==> src/rtl/dmem_arbiter.sv <==
// Two-requester arbiter/sequencer in front of a single-port data memory.
// Optional macro DMEM_ARB_FIXED_PRIO_EN: requester 0 always wins simultaneous requests.
module dmem_arbiter #(
  parameter int DEPTH = 256,
  parameter int AW    = 32
) (
  input  logic          clk,
  input  logic          rst,
  input  logic          req0_i,
  input  logic          req1_i,
  input  logic [1:0]    we0_i,
  input  logic [1:0]    we1_i,
  input  logic [2:0]    re0_i,
  input  logic [2:0]    re1_i,
  input  logic [AW-1:0] addr0_i,
  input  logic [AW-1:0] addr1_i,
  input  logic [31:0]   wd0_i,
  input  logic [31:0]   wd1_i,
  output logic          gnt0_o,
  output logic          gnt1_o,
  output logic          rvalid0_o,
  output logic          rvalid1_o,
  output logic [31:0]   rdata_o,
  output logic          err_o,
  output logic          busy_o,
  output logic [AW-1:0] mem_a_o,
  output logic [31:0]   mem_wd_o,
  output logic [1:0]    mem_we_o,
  output logic [2:0]    mem_re_o,
  input  logic [31:0]   mem_rd_i
);

  localparam logic [1:0] S_IDLE   = 2'd0;
  localparam logic [1:0] S_ACCESS = 2'd1;
  localparam logic [1:0] S_RESP   = 2'd2;

  localparam logic [AW-1:0] DEPTH_A = AW'(DEPTH);

  logic [1:0]    state_q, state_d;
  logic          owner_q, owner_d;
  logic [1:0]    we_q, we_d;
  logic [2:0]    re_q, re_d;
  logic [AW-1:0] addr_q, addr_d;
  logic [31:0]   wd_q, wd_d;
  logic [31:0]   rdata_q, rdata_d;
  logic          err_q, err_d;
  logic          any_req;
  logic          winner;
  logic          in_range;

`ifndef DMEM_ARB_FIXED_PRIO_EN
  logic          last_owner_q, last_owner_d;
`endif

  assign any_req  = req0_i | req1_i;
  assign in_range = (addr_q < DEPTH_A);

  always_comb begin
`ifdef DMEM_ARB_FIXED_PRIO_EN
    winner = ~req0_i;
`else
    // On a tie, the requester not served last time wins.
    winner = (req0_i && req1_i) ? ~last_owner_q : req1_i;
`endif
  end

  always_comb begin
    state_d = state_q;
    owner_d = owner_q;
    we_d    = we_q;
    re_d    = re_q;
    addr_d  = addr_q;
    wd_d    = wd_q;
    rdata_d = rdata_q;
    err_d   = err_q;
`ifndef DMEM_ARB_FIXED_PRIO_EN
    last_owner_d = last_owner_q;
`endif
    case (state_q)
      S_IDLE, S_RESP: begin
        if (any_req) begin
          state_d = S_ACCESS;
          owner_d = winner;
          we_d    = winner ? we1_i   : we0_i;
          re_d    = winner ? re1_i   : re0_i;
          addr_d  = winner ? addr1_i : addr0_i;
          wd_d    = winner ? wd1_i   : wd0_i;
`ifndef DMEM_ARB_FIXED_PRIO_EN
          last_owner_d = winner;
`endif
        end else begin
          state_d = S_IDLE;
        end
      end
      S_ACCESS: begin
        rdata_d = in_range ? mem_rd_i : 32'd0;
        err_d   = ~in_range;
        state_d = S_RESP;
      end
      default: state_d = S_IDLE;
    endcase
  end

  always_ff @(posedge clk or posedge rst) begin
    if (rst) begin
      state_q <= S_IDLE;
      owner_q <= 1'b0;
      we_q    <= 2'b00;
      re_q    <= 3'b000;
      addr_q  <= '0;
      wd_q    <= 32'd0;
      rdata_q <= 32'd0;
      err_q   <= 1'b0;
`ifndef DMEM_ARB_FIXED_PRIO_EN
      last_owner_q <= 1'b1;
`endif
    end else begin
      state_q <= state_d;
      owner_q <= owner_d;
      we_q    <= we_d;
      re_q    <= re_d;
      addr_q  <= addr_d;
      wd_q    <= wd_d;
      rdata_q <= rdata_d;
      err_q   <= err_d;
`ifndef DMEM_ARB_FIXED_PRIO_EN
      last_owner_q <= last_owner_d;
`endif
    end
  end

  // Memory bus is decoded from state so an async reset idles it at once.
  always_comb begin
    mem_a_o  = '0;
    mem_wd_o = 32'd0;
    mem_we_o = 2'b00;
    mem_re_o = 3'b000;
    if (state_q == S_ACCESS) begin
      mem_a_o  = addr_q;
      mem_wd_o = wd_q;
      mem_we_o = in_range ? we_q : 2'b00;
      mem_re_o = re_q;
    end
  end

  assign gnt0_o    = (state_q == S_ACCESS) && !owner_q;
  assign gnt1_o    = (state_q == S_ACCESS) &&  owner_q;
  assign rvalid0_o = (state_q == S_RESP)   && !owner_q;
  assign rvalid1_o = (state_q == S_RESP)   &&  owner_q;
  assign busy_o    = (state_q == S_ACCESS) || (state_q == S_RESP);
  assign rdata_o   = rdata_q;
  assign err_o     = err_q;

endmodule

==> config.mk <==
export PLATFORM = asap7
export DESIGN_NAME = dmem_arbiter
export DESIGN_NICKNAME = d
export VERILOG_FILES = /design/src/rtl/dmem_arbiter.sv
export SDC_FILE = /design/constraint.sdc
export NUM_CORES = 1
export LEC_CHECK = 0
export BUFFER_PORTS_ARGS = -buffer_cell BUFx2_ASAP7_75t_R
export CORE_ASPECT_RATIO = 2
export CORE_MARGIN = 1
export CORE_UTILIZATION = 45
export CORNER = BC
export CTS_CLUSTER_SIZE = 14
export DETAILED_ROUTE_END_ITERATION = 16
export PLACE_DENSITY = 0.8
export SLEW_MARGIN = 20
export SYNTH_ARGS = -nofsm -noshare
export SYNTH_HDL_FRONTEND = slang
export SYNTH_SLANG_ARGS = --single-unit
==> constraint.sdc <==
# times in ps, capacitances in fF
create_clock -name clk -period 410 [get_ports clk]
set_clock_uncertainty 15 [all_clocks]
set_input_delay 41 -clock clk [delete_from_list [all_inputs] [get_ports clk]]
set_output_delay 41 -clock clk [all_outputs]
set_load 1 [all_outputs]
==> flow_summary_export.csv, run 1 <==
group,metric,value,unit
run,max_cap_violations,0,
route,viasPerCell,6.25,
yosys,synth_common_cells,"AOI21x1 (136), DFFASRHQNx1 (106), AND2x2 (69), NOR2x1 (69), OA211x2 (69)",
worst_hold_path,hold_path_class,"input port to flop",
setup_path,path_class,"flop to output port",
finish,layout-drive-gt1-share,59.1,%
route,routedLengthm2,789,µm
yosys,synth-seq-cells,106,
power,power.density,8530,nW/µm²
clocking,cts_buffers,9,
clocking,cts_setup_buffers,0,
route,first_pass_iters,4,
yosys,yosysWarnings,1,
die,ios,281,
die,initial_core_util,45.9,%
finish,antennaDiodeCount,0,
power,ir_worst_vdd,0.00292,V
timing,rsz0062_at_grt,"false",
setup_path,rrSetupSlack,147,ps
global_route,grt_usage,11.9,%
clocking,cts_sinks,106,
die,fp.dieW,12.0,µm
setup_path,critPathCapture,"mem_a_o[23]",
route,wl_m3,1360,µm
setup_path,startpoint_type,"flop",
setup_path,critical_path.max_fanout,39,
placed_design,dp_hpwl,1820,µm
setup_path,critPathMaxStageDelay,63,ps
setup_path,crit-reg2reg-launch,"last_owner_q$_DFFE_PP1P_",
timing,finalCritPeriodShare,81.1,%
clocking,cts-root-buf,"BUFx4",
yosys,netlist_area,89.9,µm²
clocking,post_cts_resized,0,
outcome,outcome,"finished, final reports clean",
route,routedWlPerCell,2.00,µm
finish,area_growth,47.2,%
clocking,cts_hold_buf,198,
power,pwr-share-clk,18.9,%
yosys,synth_ff_type,"DFFASRHQNx1",
global_route,grt_pass1_wl,4040,µm
power,internal_power,0.700,mW
setup_path,cp.arrival,277,ps
timing,finalHoldViolations,0,
die,rows,73,
yosys,avgSynthCellArea,0.149,µm²
route,antenna_left,0,
finish,nFillCells,896,
die,core,196,µm²
finish,utilization,67.5,%
placed_design,portBuffers,280,
power,switching_share,37.9,%
route,wirelength,2610,µm
yosys,synthTopCellsByArea,"DFFASRHQNx1 (45%), AOI21x1 (18%), OA211x2 (9.0%)",
yosys,syn_inst,604,
yosys,seq_area_frac_synth,44.7,%
setup_path,r2r_cells,4,
power,combPwrFrac,40.5,%
placed_design,place_congestion,0.547,
yosys,synth_top_area_share,44.7,%
timing,slew-limit-headroom,41.6,%
setup_path,r2r_end,"wd_q[4]$_DFFE_PP0P_",
timing,tightest_slew,187,ps
setup_path,path_delay_family,"buffers and inverters",
yosys,synth.most_common_cell,"AOI21x1",
clocking,h-tree-depth,3,
timing,fmax,3.01,GHz
setup_path,path_cells,"INVx2, NAND2x2, BUFx6f, NOR2x1, BUFx2",
clocking,tritoncts,"built",
die,die_area,264,µm²
power,p_leak,64.8,nW
power,total_power,1.13,mW
yosys,ys_types,23,
die,die_h,22.0,µm
timing,maxSlewViolCount,0,
setup_path,cp.buffers_inverters,3,
timing,period_needed,333,ps
power,p_sw,0.428,mW
route,drc,0,
setup_path,slowest_stage,"DFFASRHQNx1",
power,seq_power_share,40.6,%
clocking,insertion_delay,50,ps
route,wl_m4,256,µm
timing,fin_setup_tns,0,ps
route,vias,8151,
global_route,grt_overflow,0,
yosys,async_flop_share,100,%
route,dr.first_iter.drc_count,159,
setup_path,crit_path_end_kind,"output port",
finish,nNetsFinal,1328,
global_route,grt_start_max_net_pins,70,
clocking,clk_pin_slew,23,ps
clocking,cts_buffer_depth,2,
setup_path,critPathRequiredTime,354,ps
timing,finalSetupViolations,0,
setup_path,cp_num_cells,5,
yosys,synth_top_area_cell,"DFFASRHQNx1",
global_route,grt_pass1_vias,7895,
setup_path,critPathLaunch,"state_q[0]$_DFF_PP0_",
[placed cells by master (no fill, tap or decap), drive strengths merged, types with 4 or more instances in the layout]
cell type | netlist | final
AO22 | 32 | 32
BUF | 59 | 504
TIEHI | 1 | 106
AND2 | 69 | 69
INV | 41 | 46
AND4 | 5 | 5
OA211 | 69 | 69
AND3 | 4 | 4
NOR2 | 69 | 69
AOI21 | 136 | 136
DFFASRHQN | 106 | 106
[area by class of cell]
type                    count  area (µm²)  area share (%)
multi-input cells         397        43.2            32.7
flip-flops and latches    106        40.2            30.4
repair buffers            493        36.4            27.5
tie cells                 106        4.64            3.51
well taps                 146        4.26            3.22
inverters                  41        1.87            1.41
clock buffers              11        1.22           0.926
clock inverters             5       0.437           0.331
[worst min-delay path by stage]
stage                            from                    to  slack, ps  cells after the start
floorplan           err_o$_DFFE_PP0P_     err_o$_DFFE_PP0P_         23                      1
global placement    err_o$_DFFE_PP0P_     err_o$_DFFE_PP0P_         25                      1
detailed placement  err_o$_DFFE_PP0P_     err_o$_DFFE_PP0P_         25                      1
CTS                         wd0_i[12]  wd_q[12]$_DFFE_PP0P_       0.02                      4
global route                 wd0_i[1]   wd_q[1]$_DFFE_PP0P_          1                      4
finish                       wd0_i[1]   wd_q[1]$_DFFE_PP0P_          4                      4
[metrics by stage]
stage	hold WS [ps]	setup WS, ps	area (µm²)	instances
2_1_floorplan	23.1	77.2	94.5	709
3_3_place_gp	25.3	148	116	1089
3_5_place_dp	25.0	146	116	1089
4_1_cts	0.0176	88.5	132	1303
5_1_grt	1.50	74.1	132	1305
6_report	3.75	77.4	132	1305
[registers in the layout, indices dropped and copies added (netlist names)]
signal / flops
owner_q: 1
re_q: 3
state_q: 2
addr_q: 32
err_o: 1
rdata_o: 32
last_owner_q: 1
we_q: 2
wd_q: 32
[power groups by stage]
stage	clock, mW	combinational (mW)	sequential, mW
2_1_floorplan	0	0.320	0.446
5_1_grt	0.226	0.478	0.461
3_3_place_gp	0	0.408	0.468
6_report	0.213	0.457	0.458
4_1_cts	0.216	0.454	0.458
3_5_place_dp	0	0.412	0.468
[worst reg2reg max path, stage delays in order, from the launching register on]
cell         delay (ps)
DFFASRHQNx1         100
OAI21x1              36
BUFx6f               28
AOI21x1              59
AOI21x1              12
[routing by layer]
layer	share of wire (%)	track usage, %
M2	30	22.6
M3	52	26.0
M4	9.8	3.49
M5	8.0	5.89
M6	0	0
M7	0	0
[cells by family after synthesis]
group                  after synthesis  share of synthesized area, %
AOI/OAI and AO/OA                  244                          32.9
buffers and inverters              100                          7.20
DFF                                106                          44.7
other                                1                        0.0487
and+or+nand+nor                    153                          15.2
Note: power is estimated with default switching activity, not from simulation.
==> run 2, diff against run 1 <==
- PLACE_DENSITY: 0.8 -> 0.83
- clock period: 410 -> 300 ps (I/O delays scaled with it)
==> run 2 against run 1 <==
Worst setup slack got worse by 76 ps; wire length grew 6.8%; count of clock-buffer cells in the layout rose by 2; non-clock buffer count increased by 105; global-route usage up 0.21 points; combinational power rose by 54%; critical path depth did not move; register-to-register slack got worse by 110 ps; utilization grew 4.2 points; first-iteration DRC count shrank 3.8%.
==> flow_summary_export.csv, run 2 (synthesized netlist as in run 1, its figures left out) <==
group,metric,value,unit
finish,final_common_cell,"BUFx2",
setup_path,critical_path.max_fanout,56,
power,pwr-share-clk,19.7,%
timing,finalCritPeriodShare,99.4,%
power,ir_worst_vdd,0.00509,V
timing,fmax,3.35,GHz
setup_path,critPathLaunch,"state_q[0]$_DFF_PP0_",
clocking,cts_buffers,9,
outcome,outcome,"finished, final reports clean",
finish,mostFrequentLayoutCells,"BUFx2 (583), AOI21x1 (136), DFFASRHQNx1 (106), TIEHIx1 (106)",
worst_hold_path,hp-start,"wd1_i[23]",
route,dr.first_iter.drc_count,153,
die,fp.dieW,12.0,µm
clocking,cts_setup_buffers,0,
timing,setup_slack,1.77,ps
setup_path,r2r_end,"wd_q[7]$_DFFE_PP0P_",
route,viasPerCell,6.29,
placed_design,dp_slack,56.8,ps
run,max_cap_violations,0,
route,wl_m4,301,µm
clocking,tritoncts,"built",
power,p_sw,0.595,mW
finish,layout-drive-gt1-share,62.5,%
power,power.density,11600,nW/µm²
route,wl_m3,1470,µm
clocking,clk_pin_slew,23,ps
power,total_power,1.64,mW
global_route,grt_pass1_vias,8293,
global_route,grt_usage,12.1,%
die,ios,281,
finish,utilization,71.7,%
route,routedLengthm2,833,µm
worst_hold_path,min_to,"wd_q[23]$_DFFE_PP0P_",
setup_path,rrSetupSlack,33,ps
clocking,h-tree-depth,3,
route,vias,8866,
setup_path,r2r_cells,5,
route,drc,0,
route,first_pass_iters,4,
timing,period_needed,298,ps
route,antenna_left,0,
setup_path,crit-reg2reg-launch,"last_owner_q$_DFFE_PP1P_",
placed_design,place_congestion,0.553,
die,core,196,µm²
die,die_area,264,µm²
die,initial_core_util,45.9,%
setup_path,crit_path_end_kind,"output port",
finish,nNetsFinal,1433,
timing,finalHoldViolations,0,
clocking,cts_sinks,106,
clocking,cts_buffer_depth,2,
power,combPwrFrac,43.0,%
timing,tightest_slew,283,ps
finish,antennaDiodeCount,0,
die,die_h,22.0,µm
setup_path,path_delay_family,"flip-flops",
clocking,insertion_delay,50,ps
placed_design,portBuffers,280,
setup_path,startpoint_type,"flop",
worst_hold_path,hold_path_class,"input port to flop",
setup_path,cp.buffers_inverters,3,
global_route,grt_start_max_net_pins,70,
power,p_leak,71.1,nW
global_route,grt_pass1_wl,4100,µm
power,internal_power,1.04,mW
setup_path,slowest_stage,"DFFASRHQNx1",
setup_path,critPathRequiredTime,255,ps
finish,area_growth,56.3,%
power,switching_share,36.4,%
timing,maxSlewViolCount,0,
power,seq_power_share,37.3,%
timing,slew-limit-headroom,11.7,%
timing,finalSetupViolations,0,
clocking,cts-root-buf,"BUFx4",
timing,whs,3.47,ps
setup_path,path_cells,"INVx2, NAND2x2, BUFx6f, NOR2x1, BUFx2",
route,wirelength,2790,µm
route,routedWlPerCell,1.98,µm
worst_hold_path,holdPathStages,4,
die,rows,73,
setup_path,path_class,"flop to output port",
placed_design,dp_hpwl,1820,µm
setup_path,cp.arrival,253,ps
global_route,grt_overflow,0,
setup_path,critPathMaxStageDelay,64,ps
[run 2: repair_timing]
action,CTS,global route
gates resized for setup,0,0
endpoints found under the hold margin,127,39
hold buffers,222,80
[run 2: worst max-delay path by stage]
stage / slack (ps) / cells after the start / end
after floorplan: 102 / 5 / mem_we_o[0]
after global placement: 70 / 5 / mem_we_o[1]
after detailed placement: 57 / 6 / we_q[0]$_DFFE_PP0P_
after CTS: 11 / 5 / mem_we_o[1]
after global routing: -3 / 5 / mem_a_o[6]
final: 2 / 5 / mem_a_o[5]
[run 2: worst register-to-register path: cells and delay by family (launching register included)]
family | cells | stage delay (ps)
compound gates | 3 | 138
buf+inv | 2 | 50
flops | 1 | 51
[run 2: cell type report]
cell class	count	area (µm²)
clock buffers	13	1.69
clock inverters	3	0.219
fillers	814	55.3
inverters	41	1.87
multi-input cells	397	43.2
flip-flops and latches	106	40.2
well taps	146	4.26
tie cells	106	4.64
repair buffers	598	44.4
[run 2: through the flow]
step / std cells / setup TNS [ps] / cell area (µm²)
finish: 1410 / 0 / 141
global route: 1410 / -10.7 / 141
CTS: 1330 / 0 / 135
detailed placement: 1092 / 0 / 117
global placement: 1092 / 0 / 117
floorplan: 709 / 0 / 94.5
[run 2: power groups by stage]
stage	Sequential (mW)	Combinational (mW)	Clock, mW
floorplan	0.608	0.437	0
global placement	0.621	0.580	0
detailed placement	0.623	0.586	0
CTS	0.609	0.658	0.325
global route	0.615	0.730	0.338
finish	0.610	0.703	0.322
[run 2: metal layers]
layer	part of all wire, %	vias to the layer above	GRT usage, %
M1	-	3286	-
M2	30	4689	22.8
M3	53	707	27.2
M4	11	184	3.57
M5	6.8	0	5.19
M6	0	0	0
M7	0	-	0
==> run 3, diff against run 2 <==
--- a/config.mk
+++ b/config.mk
@@ -10,3 +10,3 @@
 export CORE_MARGIN = 1
-export CORE_UTILIZATION = 45
+export CORE_UTILIZATION = 30
 export CORNER = BC
@@ -14,3 +14,4 @@
 export DETAILED_ROUTE_END_ITERATION = 16
-export PLACE_DENSITY = 0.83
+export HOLD_SLACK_MARGIN = 5.0
+export PLACE_DENSITY = 0.62
 export SLEW_MARGIN = 20
--- a/constraint.sdc
+++ b/constraint.sdc
@@ -5,2 +5,2 @@
 set_output_delay 30 -clock clk [all_outputs]
-set_load 1 [all_outputs]
+set_load 2 [all_outputs]
==> run 3 against run 2 <==
Maximum frequency grew 6.6%; register-to-register slack gained 40 ps; global-route usage shrank 3.3 points; non-clock buffer count shrank 15; die area grew 43%; critical path depth is the same; worst hold slack gained 4.3 ps.
==> flow_summary_export.csv, run 3 (synthesized netlist as in run 1, its figures left out) <==
group,metric,value,unit
clocking,cts_sinks,106,
timing,period_needed,280,ps
worst_hold_path,holdPathStages,4,
setup_path,slowest_stage,"DFFASRHQNx1",
route,wl_m3,1410,µm
power,power.density,12000,nW/µm²
timing,fin_setup_tns,0,ps
clocking,insertion_delay,44,ps
timing,setup_slack,20.3,ps
worst_hold_path,hp-start,"req0_i",
die,die_h,26.5,µm
clocking,cts-root-buf,"BUFx8",
setup_path,r2r_end,"rdata_o[14]$_DFFE_PP0P_",
global_route,grt_usage,8.79,%
route,first_pass_iters,4,
route,wl_m4,274,µm
setup_path,rrSetupSlack,72,ps
placed_design,portBuffers,280,
clocking,cts_buffers,9,
finish,antennaDiodeCount,0,
finish,area_growth,56.8,%
die,die_area,377,µm²
setup_path,cp.arrival,235,ps
route,viasPerCell,5.93,
route,routedLengthm2,911,µm
setup_path,startpoint_type,"flop",
finish,nFillCells,1523,
power,ir_worst_vdd,0.00378,V
timing,finalHoldViolations,0,
placed_design,dp_slack,58.1,ps
timing,maxSlewViolCount,0,
die,initial_core_util,30.3,%
setup_path,r2r_cells,5,
route,routedWlPerCell,1.93,µm
global_route,grt_overflow,0,
worst_hold_path,min_to,"last_owner_q$_DFFE_PP1P_",
timing,finalCritPeriodShare,93.2,%
die,ios,281,
power,total_power,1.69,mW
power,combPwrFrac,41.3,%
placed_design,dp_hpwl,2020,µm
timing,slew-limit-headroom,61.2,%
setup_path,crit_path_end_kind,"output port",
setup_path,crit-reg2reg-launch,"state_q[0]$_DFF_PP0_",
clocking,cts_setup_buffers,0,
power,p_sw,0.627,mW
route,wirelength,2750,µm
power,pwr-share-clk,22.4,%
route,vias,8478,
finish,nNetsFinal,1419,
power,p_leak,70.9,nW
timing,rsz0062_at_grt,"false",
timing,tightest_slew,124,ps
placed_design,place_congestion,0.570,
setup_path,path_cells,"INVx2, AND4x1, AND3x4, AND2x2, BUFx2",
setup_path,critPathRequiredTime,255,ps
die,core,297,µm²
setup_path,critPathMaxStageDelay,62,ps
run,max_cap_violations,0,
route,antenna_left,0,
route,drc,0,
setup_path,path_delay_family,"simple AND/OR/NAND/NOR gates",
global_route,grt_pass1_vias,8057,
die,rows,90,
finish,final_common_cell,"BUFx2",
global_route,grt_start_max_net_pins,46,
power,seq_power_share,36.3,%
setup_path,critical_path.max_fanout,35,
global_route,grt_pass1_wl,4140,µm
route,dr.first_iter.drc_count,168,
worst_hold_path,hold_path_class,"input port to flop",
power,switching_share,37.1,%
power,internal_power,1.06,mW
setup_path,path_class,"flop to output port",
clocking,cts_buffer_depth,2,
setup_path,cp.buffers_inverters,2,
clocking,tritoncts,"built",
clocking,h-tree-depth,3,
finish,layout-drive-gt1-share,62.0,%
timing,fmax,3.58,GHz
timing,finalSetupViolations,0,
outcome,outcome,"finished, final reports clean",
die,fp.dieW,14.2,µm
clocking,clk_pin_slew,16,ps
finish,mostFrequentLayoutCells,"BUFx2 (565), AOI21x1 (136), DFFASRHQNx1 (106), TIEHIx1 (106)",
finish,utilization,47.5,%
-- run 3: cell count changes in the layout (fill, tap and decap cells not counted) --
| cell | before | now |
|---|---|---|
| NAND2x1 | 2 | 3 |
| BUFx8 | 0 | 10 |
| BUFx3 | 11 | 12 |
| BUFx12 | 3 | 1 |
| BUFx2 | 583 | 565 |
| BUFx6f | 4 | 7 |
| BUFx24 | 1 | 0 |
| BUFx4 | 9 | 0 |
| INVx4 | 0 | 1 |
| INVx3 | 4 | 1 |
| INVx5 | 0 | 3 |
-- run 3: metrics by stage --
| step | cell area [µm²] | hold slack [ps] | std cells |
|---|---|---|---|
| floorplan | 94.5 | 16.8 | 709 |
| global placement | 118 | 25.1 | 1129 |
| detailed placement | 118 | 26.1 | 1129 |
| CTS | 137 | -17.4 | 1375 |
| global route | 141 | 5.19 | 1430 |
| finish | 141 | 7.82 | 1430 |
-- run 3: area by class of cell --
cell class / instances / area (µm²) / share of cell area [%]
inverters: 41 / 1.87 / 1.32
well taps: 180 / 5.25 / 3.73
multi-input cells: 398 / 43.3 / 30.8
tie cells: 106 / 4.64 / 3.29
clock inverters: 4 / 0.394 / 0.279
repair buffers: 583 / 43.2 / 30.6
flip-flops and latches: 106 / 40.2 / 28.5
clock buffers: 12 / 2.06 / 1.46
-- run 3: per-layer routing --
metal | track usage, % | up-vias | share of wire, %
M7 | 0 | - | 0
M2 | 16.8 | 4524 | 33
M4 | 3.26 | 152 | 9.9
M6 | 0 | 0 | 0
M3 | 18.7 | 543 | 51
M1 | - | 3259 | -
M5 | 4.05 | 0 | 5.8
-- run 3: tightest hold or removal path: stages --
cell and delay (ps):
BUFx2 10, BUFx2 16, AOI21x1 7, OR2x2 16
-- run 3: repair_timing --
| action | 4_1_cts | 5_1_grt |
|---|---|---|
| endpoints found under the hold margin | 132 | 53 |
| hold buffers | 230 | 54 |
| endpoints found under the setup margin | 0 | 33 |
| gates resized for setup | 0 | 0 |
-- run 3: worst max path at each step --
stage                           start            to  slack [ps]  cells after the start
3_5_place_dp     state_q[0]$_DFF_PP0_  mem_wd_o[17]          58                      5
5_1_grt          state_q[0]$_DFF_PP0_  mem_wd_o[17]           8                      5
2_1_floorplan  addr_q[10]$_DFFE_PP0P_   mem_we_o[0]         100                      5
4_1_cts          state_q[0]$_DFF_PP0_  mem_wd_o[17]           7                      5
3_3_place_gp     state_q[0]$_DFF_PP0_  mem_wd_o[17]          63                      5
6_report         state_q[0]$_DFF_PP0_   mem_we_o[1]          20                      5
-- run 3: power groups by stage --
stage,sequential (mW),clock (mW),combinational [mW]
after floorplan,0.608,0,0.458
after CTS,0.616,0.388,0.683
after global routing,0.622,0.402,0.732
after detailed placement,0.627,0,0.607
after global placement,0.628,0,0.603
final,0.615,0.378,0.699
